[src/rtl/fetch_pc_ctrl_if.sv]
// Fetch-stage side of the PC controller: request, abort,
// stall and delivery handshake with the instruction fetch FSM.
interface fetch_pc_ctrl_if #(
   parameter int XLEN = 32
);
   logic [XLEN-1:0] pc_o;
   logic            pc_valid_o;
   logic            abort_o;
   logic            stall_o;
   logic            stall_if_i;
   logic            instr_valid_i;
   logic            reset_able_i;

   modport master (
      output pc_o, pc_valid_o, abort_o, stall_o,
      input  stall_if_i, instr_valid_i, reset_able_i
   );

   modport slave (
      input  pc_o, pc_valid_o, abort_o, stall_o,
      output stall_if_i, instr_valid_i, reset_able_i
   );
endinterface

[src/rtl/fetch_pc_ctrl.sv]
// PC / fetch-request generator with redirect abort and an
// in-flight PC FIFO pairing each delivered instruction with its PC.
module fetch_pc_ctrl #(
   parameter int              XLEN           = 32,
   parameter logic [XLEN-1:0] RESET_PC       = '0,
   parameter int              INFLIGHT_DEPTH = 2
) (
   input  logic             clk,
   input  logic             reset,
   input  logic             start_i,
   input  logic             halt_i,
   input  logic             redirect_valid_i,
   input  logic [XLEN-1:0]  redirect_pc_i,
   input  logic             stall_pipe_i,
   fetch_pc_ctrl_if.master  fetch,
   output logic [XLEN-1:0]  pc_id_o,
   output logic             pc_id_valid_o,
   output logic             misaligned_o,
   output logic [1:0]       state_o
);
   localparam int AW = $clog2(INFLIGHT_DEPTH);

   typedef enum logic [1:0] {
      S_IDLE  = 2'd0,
      S_RUN   = 2'd1,
      S_DRAIN = 2'd2,
      S_HALT  = 2'd3
   } state_e;

   state_e          state_q, state_d;
   logic [XLEN-1:0] pc_q, pc_d;
   logic            mis_q, mis_d;
   logic [XLEN-1:0] mem_q [INFLIGHT_DEPTH];
   logic [AW-1:0]   wr_q, rd_q;
   logic [AW:0]     cnt_q;

   logic active, flush, full, empty;
   logic issue, push, pop, bad_tgt;

   assign active  = (state_q == S_RUN) || (state_q == S_DRAIN);
   assign flush   = redirect_valid_i && active;
   assign bad_tgt = |redirect_pc_i[1:0];
   assign full    = (cnt_q == (AW+1)'(INFLIGHT_DEPTH));
   assign empty   = (cnt_q == '0);

   assign issue = (state_q == S_RUN) && !full
                  && !redirect_valid_i && !halt_i;
   assign push  = issue && !fetch.stall_if_i && !stall_pipe_i;
   assign pop   = fetch.instr_valid_i && !empty && !flush;

   assign fetch.pc_o       = pc_q;
   assign fetch.pc_valid_o = issue;
   assign fetch.abort_o    = flush;
   assign fetch.stall_o    = stall_pipe_i;

   assign pc_id_o       = mem_q[rd_q];
   assign pc_id_valid_o = pop;
   assign misaligned_o  = mis_q;
   assign state_o       = state_q;

   always_comb begin
      state_d = state_q;
      pc_d    = pc_q;
      mis_d   = mis_q | (flush && bad_tgt);
      if (redirect_valid_i)
         pc_d = {redirect_pc_i[XLEN-1:2], 2'b00};
      else if (push)
         pc_d = pc_q + XLEN'(4);
      unique case (state_q)
         S_IDLE:
            if (start_i && !halt_i) state_d = S_RUN;
         S_RUN:
            if (flush && bad_tgt) state_d = S_HALT;
            else if (halt_i)      state_d = S_DRAIN;
         S_DRAIN:
            if (flush && bad_tgt) state_d = S_HALT;
            else if (fetch.reset_able_i && empty)
               state_d = S_HALT;
         S_HALT:
            if (start_i && !halt_i) state_d = S_RUN;
         default: state_d = S_IDLE;
      endcase
   end

   always_ff @(posedge clk) begin
      if (reset) begin
         state_q <= S_IDLE;
         pc_q    <= RESET_PC;
         mis_q   <= 1'b0;
      end else begin
         state_q <= state_d;
         pc_q    <= pc_d;
         mis_q   <= mis_d;
      end
   end

   // Flush drops every in-flight PC; a redirect never pushes.
   always_ff @(posedge clk) begin
      if (reset) begin
         wr_q  <= '0;
         rd_q  <= '0;
         cnt_q <= '0;
         for (int i = 0; i < INFLIGHT_DEPTH; i++)
            mem_q[i] <= '0;
      end else if (flush) begin
         wr_q  <= '0;
         rd_q  <= '0;
         cnt_q <= '0;
      end else begin
         if (push) begin
            mem_q[wr_q] <= pc_q;
            wr_q        <= wr_q + 1'b1;
         end
         if (pop)
            rd_q <= rd_q + 1'b1;
         unique case ({push, pop})
            2'b10:   cnt_q <= cnt_q + 1'b1;
            2'b01:   cnt_q <= cnt_q - 1'b1;
            default: cnt_q <= cnt_q;
         endcase
      end
   end
endmodule

[src/flat_wrapper.sv]
// flat-port wrapper written by rule: the top's interface ports become plain ports
module fetch_pc_ctrl_flat 
#(
   parameter int              XLEN           = 32,
   parameter logic [XLEN-1:0] RESET_PC       = '0,
   parameter int              INFLIGHT_DEPTH = 2
)
  (clk, reset, start_i, halt_i, redirect_valid_i, redirect_pc_i, stall_pipe_i, pc_id_o, pc_id_valid_o, misaligned_o, state_o, fetch_pc_o, fetch_pc_valid_o, fetch_abort_o, fetch_stall_o, fetch_stall_if_i, fetch_instr_valid_i, fetch_reset_able_i);
  fetch_pc_ctrl_if #(.XLEN(XLEN)) fetch_i ();
  input  logic clk;
  input  logic reset;
  input  logic start_i;
  input  logic halt_i;
  input  logic redirect_valid_i;
  input  logic [XLEN-1:0] redirect_pc_i;
  input  logic stall_pipe_i;
  output logic [XLEN-1:0] pc_id_o;
  output logic pc_id_valid_o;
  output logic misaligned_o;
  output logic [1:0] state_o;
  output wire logic [$bits(fetch_i.pc_o)-1:0] fetch_pc_o;
  output wire logic [$bits(fetch_i.pc_valid_o)-1:0] fetch_pc_valid_o;
  output wire logic [$bits(fetch_i.abort_o)-1:0] fetch_abort_o;
  output wire logic [$bits(fetch_i.stall_o)-1:0] fetch_stall_o;
  input wire logic [$bits(fetch_i.stall_if_i)-1:0] fetch_stall_if_i;
  input wire logic [$bits(fetch_i.instr_valid_i)-1:0] fetch_instr_valid_i;
  input wire logic [$bits(fetch_i.reset_able_i)-1:0] fetch_reset_able_i;
  assign fetch_pc_o = fetch_i.pc_o;
  assign fetch_pc_valid_o = fetch_i.pc_valid_o;
  assign fetch_abort_o = fetch_i.abort_o;
  assign fetch_stall_o = fetch_i.stall_o;
  assign fetch_i.stall_if_i = fetch_stall_if_i;
  assign fetch_i.instr_valid_i = fetch_instr_valid_i;
  assign fetch_i.reset_able_i = fetch_reset_able_i;
  fetch_pc_ctrl #(.XLEN(XLEN), .RESET_PC(RESET_PC), .INFLIGHT_DEPTH(INFLIGHT_DEPTH)) u_core (.clk(clk), .reset(reset), .start_i(start_i), .halt_i(halt_i), .redirect_valid_i(redirect_valid_i), .redirect_pc_i(redirect_pc_i), .stall_pipe_i(stall_pipe_i), .fetch(fetch_i), .pc_id_o(pc_id_o), .pc_id_valid_o(pc_id_valid_o), .misaligned_o(misaligned_o), .state_o(state_o));
endmodule
[config.mk]
export PLATFORM = asap7
export DESIGN_NAME = fetch_pc_ctrl_flat
export DESIGN_NICKNAME = d
export VERILOG_FILES = /design/src/rtl/fetch_pc_ctrl_if.sv /design/src/rtl/fetch_pc_ctrl.sv /design/src/flat_wrapper.sv
export SDC_FILE = /design/constraint.sdc
export NUM_CORES = 1
export LEC_CHECK = 0
export ABC_AREA = 0
export CORE_ASPECT_RATIO = 1.75
export CORE_MARGIN = 2
export CORE_UTILIZATION = 55
export CORNER = WC
export DETAILED_ROUTE_END_ITERATION = 10
export DONT_BUFFER_PORTS = 1
export PLACE_DENSITY = 0.73
export SKIP_LAST_GASP = 1
export SYNTH_ARGS = -nofsm -noshare
export SYNTH_HDL_FRONTEND = slang
export SYNTH_SLANG_ARGS = --single-unit
[constraint.sdc]
# times in ps, capacitances in fF
create_clock -name clk -period 750 [get_ports clk]
set_clock_uncertainty 20 [all_clocks]
set_input_delay 225 -clock clk [delete_from_list [all_inputs] [get_ports clk]]
set_output_delay 225 -clock clk [all_outputs]
set_load 3 [all_outputs]
[asap7_excerpts/config.mk]
# Some lines of asap7/config.mk
# The design's config.mk overrides what is set with ?=.
export DONT_USE_CELLS          = *x1p*_ASAP7* *xp*_ASAP7*
export DONT_USE_CELLS          += SDF* ICG*
export IO_PLACER_H             ?= M4
export IO_PLACER_V             ?= M5
export MIN_ROUTING_LAYER       ?= M2
export MIN_CLK_ROUTING_LAYER   ?= M4
export MAX_ROUTING_LAYER       ?= M7
[asap7_excerpts/tech.lef]
# Some lines of asap7/lef/asap7_tech_1x_201209.lef
LAYER M2
  TYPE ROUTING ;
  DIRECTION HORIZONTAL ;
  WIDTH 0.018 ;
  PITCH 0.045 0.036 ;
END M2
LAYER M3
  TYPE ROUTING ;
  DIRECTION VERTICAL ;
  PITCH 0.036 ;
  WIDTH 0.018 ;
END M3
LAYER M4
  TYPE ROUTING ;
  DIRECTION HORIZONTAL ;
  PITCH 0.048 ;
  WIDTH 0.024 ;
END M4
LAYER M5
  TYPE ROUTING ;
  DIRECTION VERTICAL ;
  PITCH 0.048 ;
  WIDTH 0.024 ;
END M5
LAYER M6
  TYPE ROUTING ;
  DIRECTION HORIZONTAL ;
  PITCH 0.064 ;
  WIDTH 0.032 ;
END M6
LAYER M7
  TYPE ROUTING ;
  DIRECTION VERTICAL ;
  PITCH 0.064 ;
  WIDTH 0.032 ;
  TYPE ROUTING ;
  DIRECTION VERTICAL ;
END M7
# Some lines of asap7/lef/asap7sc7p5t_28_R_1x_220121a.lef
SITE asap7sc7p5t
  CLASS CORE ;
  SIZE 0.054 BY 0.270 ;
END asap7sc7p5t
[asap7_excerpts/setRC.tcl]
# Some lines of asap7/setRC.tcl
# Resistance in kohm and capacitance in fF, per um of wire. Final timing uses extracted values instead.
set_layer_rc -layer M2 -resistance 4.62311E-02 -capacitance 1.84542E-01
set_layer_rc -layer M3 -resistance 3.63251E-02 -capacitance 1.53955E-01
set_layer_rc -layer M4 -resistance 2.03083E-02 -capacitance 1.89434E-01
set_layer_rc -layer M5 -resistance 1.93005E-02 -capacitance 1.71593E-01
set_layer_rc -layer M6 -resistance 1.18619E-02 -capacitance 1.76146E-01
set_layer_rc -layer M7 -resistance 1.25311E-02 -capacitance 1.47030E-01
set_wire_rc -signal -resistance 3.23151E-02 -capacitance 1.73323E-01
set_wire_rc -clock -resistance 5.13971E-02 -capacitance 1.44549E-01
[asap7_excerpts/cells.lib]
/* Excerpt of the cell library that the flow read, with its values unchanged. It holds, for a
   selection of cell families, the type with the most instances after synthesis. Some cells of the
   worst setup path after synthesis are included. Delay tables are given for some arcs of that path,
   cut to the rows and columns near its slews and loads. Where several tables fit an arc's edges,
   the slowest sets its delay; tables that set no delay on this path are left out. Units and nominal
   conditions, the same in each file, are given once. Other cells, attributes and tables are
   omitted. */
/* asap7/lib/NLDM/asap7sc7p5t_AO_RVT_SS_nldm_211120.lib.gz */
library (asap7sc7p5t_AO_RVT_SS_nldm_211120) {
  delay_model : table_lookup;
  capacitive_load_unit (1,ff);
  leakage_power_unit : "1pW";
  time_unit : "1ps";
  voltage_unit : "1V";
  input_threshold_pct_fall : 50;
  input_threshold_pct_rise : 50;
  nom_temperature : 100;
  nom_voltage : 0.63;
  output_threshold_pct_fall : 50;
  output_threshold_pct_rise : 50;
  slew_lower_threshold_pct_fall : 10;
  slew_lower_threshold_pct_rise : 10;
  slew_upper_threshold_pct_fall : 90;
  slew_upper_threshold_pct_rise : 90;
  operating_conditions (PVT_0P63V_100C) {
    process : 1;
    temperature : 100;
    voltage : 0.63;
  }
  lu_table_template (delay_template_7x7_x1) {
    variable_1 : input_net_transition;
    variable_2 : total_output_net_capacitance;
  }
  cell (AOI211x1_ASAP7_75t_R) {
    area : 0.17496;
    pin (Y) {
      direction : output;
      function : "(!A1 * !B * !C) + (!A2 * !B * !C)";
      timing () {
        related_pin : "B";
        timing_sense : negative_unate;
        timing_type : combinational;
        when : "(!A1 * A2 * !C)";
        cell_fall (delay_template_7x7_x1) {
          index_1 ("20, 40, 80");
          index_2 ("1.44, 2.88, 5.76, 11.52");
          values ( \
            "20.1726, 27.2926, 41.1416, 69.2778", \
            "27.4032, 34.9997, 49.0345, 76.8372", \
            "37.7163, 48.2939, 64.6342, 92.4876" \
          );
        }
      }
    }
    pin (A1) {
      direction : input;
      capacitance : 0.760731;
      rise_capacitance : 0.758134;
      fall_capacitance : 0.760731;
    }
    pin (A2) {
      direction : input;
      capacitance : 0.842862;
      rise_capacitance : 0.833361;
      fall_capacitance : 0.842862;
    }
    pin (B) {
      direction : input;
      capacitance : 0.820116;
      rise_capacitance : 0.811382;
      fall_capacitance : 0.820116;
    }
    pin (C) {
      direction : input;
      capacitance : 0.904409;
      rise_capacitance : 0.904409;
      fall_capacitance : 0.901558;
    }
  }
}
/* asap7/lib/NLDM/asap7sc7p5t_INVBUF_RVT_SS_nldm_220122.lib.gz */
library (asap7sc7p5t_INVBUF_RVT_SS_nldm_211120) {
  lu_table_template (delay_template_7x7_x1) {
    variable_1 : input_net_transition;
    variable_2 : total_output_net_capacitance;
  }
  cell (BUFx2_ASAP7_75t_R) {
    area : 0.0729;
    leakage_power () {
      value : 1885.9;
    }
    pin (Y) {
      direction : output;
      function : "A";
      timing () {
        related_pin : "A";
        timing_sense : positive_unate;
        timing_type : combinational;
        cell_rise (delay_template_7x7_x1) {
          index_1 ("5, 10, 20, 40, 80, 160");
          index_2 ("2.88, 5.76, 11.52, 23.04");
          values ( \
            "29.7048, 39.3654, 58.0474, 95.0163", \
            "31.6256, 41.1868, 59.9505, 96.839", \
            "35.1704, 44.8399, 63.53, 100.531", \
            "41.9959, 51.6744, 70.2806, 107.291", \
            "52.3365, 62.1418, 80.8792, 117.768", \
            "66.7068, 76.5867, 95.437, 132.318" \
          );
        }
      }
    }
    pin (A) {
      direction : input;
      capacitance : 0.5065;
      rise_capacitance : 0.5065;
      fall_capacitance : 0.506375;
    }
  }
  cell (INVx1_ASAP7_75t_R) {
    area : 0.04374;
    leakage_power () {
      value : 707.158;
    }
    pin (Y) {
      direction : output;
      function : "!A";
    }
    pin (A) {
      direction : input;
      capacitance : 0.578766;
      rise_capacitance : 0.578766;
      fall_capacitance : 0.578112;
    }
  }
}
/* asap7/lib/NLDM/asap7sc7p5t_OA_RVT_SS_nldm_211120.lib.gz */
library (asap7sc7p5t_OA_RVT_SS_nldm_211120) {
  cell (OA21x2_ASAP7_75t_R) {
    area : 0.10206;
    leakage_power () {
      value : 2495.68;
    }
    pin (Y) {
      direction : output;
      function : "(A1 * B) + (A2 * B)";
    }
    pin (A1) {
      direction : input;
      capacitance : 0.513005;
      rise_capacitance : 0.508331;
      fall_capacitance : 0.513005;
    }
    pin (A2) {
      direction : input;
      capacitance : 0.542924;
      rise_capacitance : 0.542924;
      fall_capacitance : 0.542145;
    }
    pin (B) {
      direction : input;
      capacitance : 0.531608;
      rise_capacitance : 0.531608;
      fall_capacitance : 0.525547;
    }
  }
}
/* asap7/lib/NLDM/asap7sc7p5t_SEQ_RVT_SS_nldm_220123.lib */
library (asap7sc7p5t_SEQ_RVT_SS_nldm_220123) {
  cell (DFFHQNx1_ASAP7_75t_R) {
    area : 0.2916;
    leakage_power () {
      value : 3148.24;
    }
    pin (QN) {
      direction : output;
      function : "IQN";
    }
    pin (CLK) {
      direction : input;
      capacitance : 0.446638;
      rise_capacitance : 0.446567;
      fall_capacitance : 0.446638;
    }
    pin (D) {
      direction : input;
      capacitance : 0.524726;
      rise_capacitance : 0.524726;
      fall_capacitance : 0.518657;
    }
    ff (IQN,IQNN) {
      clocked_on : "CLK";
      next_state : "!D";
    }
  }
}
/* asap7/lib/NLDM/asap7sc7p5t_SIMPLE_RVT_SS_nldm_211120.lib.gz */
library (asap7sc7p5t_SIMPLE_RVT_SS_nldm_211120) {
  cell (AND3x1_ASAP7_75t_R) {
    area : 0.08748;
    leakage_power () {
      value : 1507.8;
    }
    pin (Y) {
      direction : output;
      function : "(A * B * C)";
    }
    pin (A) {
      direction : input;
      capacitance : 0.548668;
      rise_capacitance : 0.547046;
      fall_capacitance : 0.548668;
    }
    pin (B) {
      direction : input;
      capacitance : 0.511133;
      rise_capacitance : 0.511133;
      fall_capacitance : 0.501984;
    }
    pin (C) {
      direction : input;
      capacitance : 0.510343;
      rise_capacitance : 0.510343;
      fall_capacitance : 0.499426;
    }
  }
}
======== Word-level counts from Yosys, hierarchy flattened ========
Memory sizes are Yosys's and may differ from the RTL's. A register that Yosys moved wholly into a read port is not among the register bits.
Cells that the tools add are included.
operators by class
  add/subtract/negate cells ............... 5
  $mul .................................... 0
  divide/modulo/power cells ............... 0
  order comparisons ....................... 0
  equality and inequality tests ........... 9
  shift-type cells ........................ 0
  mux-type cells .......................... 20
  bitwise operators ....................... 1
  reduce and logical (&&, ||, !) cells .... 29
operators with widths
  operator                                                             number
  32-bit two-way mux                                                   3
  32-bit by 3-bit adder with 32-bit output (second input constant)     1
  32-bit OR reduction                                                  1
  1-bit logical AND                                                    11
  1-bit two-way mux                                                    10
  2-bit two-way mux                                                    5
  2-bit == test (second input constant)                                4
  2-bit OR reduction                                                   4
  1-bit zero test                                                      7
  3-bit != test (second input constant)                                2
  2-bit one-hot mux with 3 select lines                                1
  2-bit by 1-bit == test with 1-bit output (second input constant)     2
  2-bit zero test                                                      2
  2-bit one-hot mux with 2 select lines                                1
  2-bit nonzero test                                                   2
  3-bit AND reduction                                                  1
  1-bit adder (second input constant)                                  2
  2-bit by 1-bit adder with 2-bit output (second input constant)       1
  2-bit by 1-bit != test with 1-bit output (second input constant)     1
  2-bit by 1-bit subtractor with 2-bit output (second input constant)  1
  1-bit logical OR                                                     1
  1-bit OR                                                             1
storage, ports and cells
  flip-flop bits (word level) ............. 39
  bits in latches ......................... 0
  RAM bits ................................ 64
  bits in read-only memories .............. 0
  input port bits ......................... 41
  output and inout bits ................... 71
  logic and storage cells ................. 72
  memories kept ........................... 1
memory list
  memory        words  bits a word  read ports  clocked after memory_dff  wr ports  RTL line             text
  u_core.mem_q  2      32           1           1                         2         fetch_pc_ctrl.sv:33  logic [XLEN-1:0] mem_q [INFLIGHT_DEPTH];

======== Depth between registers and ports, before layout ========
  depth in word-level cells ............... 13
  depth in mapped cells ................... 9

======== Worst setup path after synthesis ========
OpenSTA, ideal clock, no wires.
  kind .................................... in2out
  start point ............................. input redirect_valid_i
  end point ............................... output fetch_pc_valid_o
  arrival ................................. 423.3 ps
  path slack .............................. 81.7 ps
  stages on the path ...................... 4
  buffers on the path ..................... 3
  cell sequence ........................... BUFx2 BUFx2 BUFx2 AOI211x1
on the way
  word-level cells in the longest chain between the ends .. 3
RTL lines
  element                          RTL line             text
  start, declared                  flat_wrapper.sv:14   input logic redirect_valid_i;
  1-bit zero test                  fetch_pc_ctrl.sv:47  && !redirect_valid_i && !halt_i;
  1-bit logical AND (2 in series)  fetch_pc_ctrl.sv:47
  end, declared                    flat_wrapper.sv:22   output wire logic [$bits(fetch_i.pc_valid_o)-1:0] fetch_pc_valid_o;
Every way passes these cells.

======== Use of the excerpt's cells after synthesis ========
cells by type
  library cell      number  area of all instances (sq um)
  DFFHQNx1          98      28.577
  OA21x2            82      8.369
  INVx1             78      3.412
  BUFx2             54      3.937
  AND3x1            46      4.024
  AOI211x1          3       0.525
  other types (26)  272     28.533
  all cells         633     77.376

======== Cell delays on the worst setup path before layout ========
OpenSTA, ideal clock, no wires.
launch
  kind .................................... in2out
  input arrival ........................... 225.0 ps
arcs
  library cell  timing arc  transitions   input transition (ps)  fanout  output load (fF)  arc delay (ps)
  BUFx2         A -> Y      rise -> rise  0.0                    8       4.88              34.6
  BUFx2         A -> Y      rise -> rise  40.2                   10      5.70              51.5
  BUFx2         A -> Y      rise -> rise  46.1                   10      9.56              65.6
  AOI211x1      B -> Y      rise -> fall  73.1                   1       3.00              46.7
at the end point
  arrival ................................. 423.3 ps
  required time ........................... 505.0 ps
  path slack .............................. 81.7 ps

==> results.md <==
* Wire length per cell at roughly 2.4 um
* Post-DP HPWL at roughly 1300 um
* Post-CTS Setup Bufs at 0
* Clk sinks at 98
* Ys Warns at 1
* Worst R2R Path Depth at 6
* Max_slew headroom at 21.6%
* Fill cell count at 735
* Top fanout value on the critical path at 31
* #FFs+latches synth at roughly 100
* Syn-to-layout area delta at 2.19%
* Pleak at slightly above 1000 nW
* Die area at 255 um^2
* P_int at roughly 180 uW
* Die X at approximately 13 um
* Nets at roughly 640
* Setup WS post-layout at 47.8 ps
* Setup Crit Path Kind: flip-flop to output pin
* Clock tree from TritonCTS: done
* Multi-input logic area at slightly above 40 um^2
* Die height at around 20 um
* CP delay by family, top: flip-flops
* Worst-Skew Late Latency at just under 100 ps
* Reg2reg end: u_core.mem_q[1][11]
* Setup TNS at 0 ps
* GRT Overall Usage at under 10%
* Hold path depth at 1
* Post-route ant nets at 0
* Final setup violation count at 0
* Clk slew on worst S/H paths at 43 ps
* Row count at between 50 and 60
* CTS resizes at 0
* Largest net degree at the start of global routing at 54
* Initial drt markers at around 170
* Hold Fails Final Rpt at 0
* Cts hold-fix bufs at 0
* Max incr delay on CP at roughly 180 ps
* Outcome: completed
* Worst Min Path Start: u_core.misaligned_o
* DR DRC count at 0
* Buffers & Inverters on Critical Path at 1
* Data arrival time of the worst path at between 400 and 500 ps
* Starting density of the core at between 50 and 60%
* Core Area at ~140 um^2
* Maximum VDD drop at 928 uV
* First-pass GRT wire length at approximately 2600 um
* Final period util at approximately 94%
* Reg2Reg Setup Slack at about 170 ps
* Iteration count of the initial detailed-routing pass at 4
* Tmin final at 702 ps
* Post-Syn Area at 77.4 um^2
* Synth Area per Inst at approximately 0.12 um^2
* Total I/O pin count at ~110
* Gr ovfl total at 0
* Pre-CTS setup slack at about 120 ps
* FMAX at ~1.4 GHz
* CTS root buffer: BUFx4
* Psw at approximately 65 uW
* PwrDens at 3090 mW/mm^2
* Final core occ at 57.7%
* Logic pwr share at 12.9%
* Net Sw Frac at a little over a quarter
* Vias in the first global route at roughly 5000
* Most frequent cells in the layout: 97 x DFFHQNx1, 82 x OA21x2, 77 x INVx1
* Clock power share at roughly 33%
* Setup crit end kind: output pin
* Commonest non-fill, non-tap cell in the layout: DFFHQNx1
* Sequential cell area fraction in the yosys report at between 30% and 40%
* Sequential share of power at between 50% and 60%
* HP Class: flip-flop to flip-flop
* Library cells used by synthesis at 32
* Max Cap Viol at 0
* Clock buffer depth at 2
* Worst path slowest cell: DFFHQNx3
* Post-Synthesis Cells at roughly 630
* Ant. Diodes at 0
* Hold Path Sink: u_core.misaligned_o
* Crit path cell chain: BUFx6f > NAND2x1 > OA21x2
* FF-to-FF Start: u_core.state_o[0]
* Gpl congestion at between 0.5 and 0.6
* I/O Buffers at 0
* Critical Path RT at about 510 ps
* H-tree levels at 3
* Vias per std cell at around 7.6
* Share of cells above drive strength 1 at 22.9%
* Via count at 5429
* Post-Route WL at ~1700 um
* RSZ-0062 raised after global routing: false
* Worst-margin pin slew at ~250 ps
* Startpoint types: flip-flop
* Total CTS buffers at 9
* Max Slew Vio Count at 0
* Storage cell area at ~29 um^2
worst max path at each step:
| stage | slack (ps) | cells past startpoint | endpoint |
|---|---|---|---|
| after floorplan | 82 | 4 | fetch_pc_valid_o |
| after detailed placement | 118 | 5 | u_core.mem_q[0][12] |
| after global routing | 32 | 3 | pc_id_o[3] |
| after CTS | 61 | 3 | pc_id_o[8] |
| after global placement | 124 | 5 | u_core.mem_q[0][12] |
| final | 48 | 3 | pc_id_o[31] |
Yosys cell counts:
cell / number / area, um^2
OR2x2: 4 / 0.350
OA211x2: 5 / 0.583
NOR3x1: 2 / 0.321
OR3x1: 20 / 1.75
AO21x1: 41 / 3.59
BUFx6f: 2 / 0.292
NAND2x1: 40 / 3.50
AND2x2: 9 / 0.787
AOI22x1: 6 / 0.875
AO22x1: 11 / 1.44
NOR2x1: 25 / 2.19
TIELOx1: 1 / 0.0437
INVx1: 78 / 3.41
AOI221x1: 1 / 0.204
OA21x2: 82 / 8.37
AO221x1: 5 / 0.729
AO32x1: 14 / 1.63
OR4x1: 20 / 2.04
AO211x2: 1 / 0.233
OA31x2: 3 / 0.656
AOI211x1: 3 / 0.525
BUFx3: 5 / 0.437
AOI21x1: 14 / 1.63
XOR2x2: 2 / 0.321
BUFx2: 54 / 3.94
AND4x1: 2 / 0.204
OAI21x1: 32 / 3.73
DFFHQNx1: 98 / 28.6
BUFx4f: 1 / 0.117
AND3x1: 46 / 4.02
XNOR2x2: 4 / 0.642
OR5x1: 2 / 0.233
flip-flops by register name (all words and copies together) (netlist names), named ones only:
register             cells
u_core.cnt_q             2
u_core.fetch.pc_o       30
u_core.mem_q            60
u_core.misaligned_o      1
u_core.rd_q              1
u_core.state_o           2
u_core.wr_q              1
metal layers:
| metal | share of wire, % | wire length, um | vias up | track usage [%] |
|---|---|---|---|---|
| M4 | 11 | 180 | 94 | 3.19 |
| M5 | 8.2 | 141 | 0 | 4.18 |
| M7 | 0 | 0 | - | 0 |
| M6 | 0 | 0 | 0 | 0 |
| M3 | 50 | 854 | 336 | 16.7 |
| M2 | 31 | 538 | 2915 | 14.8 |
| M1 | - | - | 2084 | - |
power by group through the flow:
stage          combinational [mW]  sequential [mW]  clock [mW]
6_report                   0.0316            0.131      0.0816
5_1_grt                    0.0333            0.131      0.0856
4_1_cts                    0.0320            0.131      0.0824
3_5_place_dp               0.0320            0.136           0
3_3_place_gp               0.0316            0.136           0
2_1_floorplan              0.0350            0.134           0
stage by stage:
stage / cells / hold WS (ps) / area (um^2) / total power [mW]
after floorplan: 636 / 56.6 / 77.5 / 0.169
after global placement: 697 / 57.3 / 76.9 / 0.168
after detailed placement: 697 / 59.2 / 76.9 / 0.168
after CTS: 713 / 58.8 / 79.1 / 0.245
after global routing: 713 / 61.6 / 79.1 / 0.250
final: 713 / 57.2 / 79.1 / 0.244
logic make-up (layout without fill, tap and decap cells):
logic type / after synthesis / after routing / synth area share, %
buf+inv: 140 / 103 / 10.6
compound gates: 218 / 218 / 31.3
xor+xnor: 6 / 6 / 1.24
other cells: 1 / 4 / 0.0565
flops: 98 / 98 / 36.9
simple gates: 170 / 170 / 19.9
worst reg2reg max path, stage delays in order, from the launching register on:
cell and delay (ps):
DFFHQNx1 124, INVx1 74, OA211x2 83, AND2x2 87, AND3x1 57, BUFx2 71
AO21x1 49
layout make-up:
| type | instances | share of cell area [%] |
|---|---|---|
| timing repair buffer | 9 | 1.01 |
| multi-input combinational | 394 | 51.3 |
| clock inverter | 3 | 0.369 |
| inverter | 78 | 4.33 |
| tie | 4 | 0.221 |
| tap | 114 | 4.20 |
| clock buffer | 13 | 2.38 |
| sequential | 98 | 36.2 |
(Power assumes the default switching activity.)
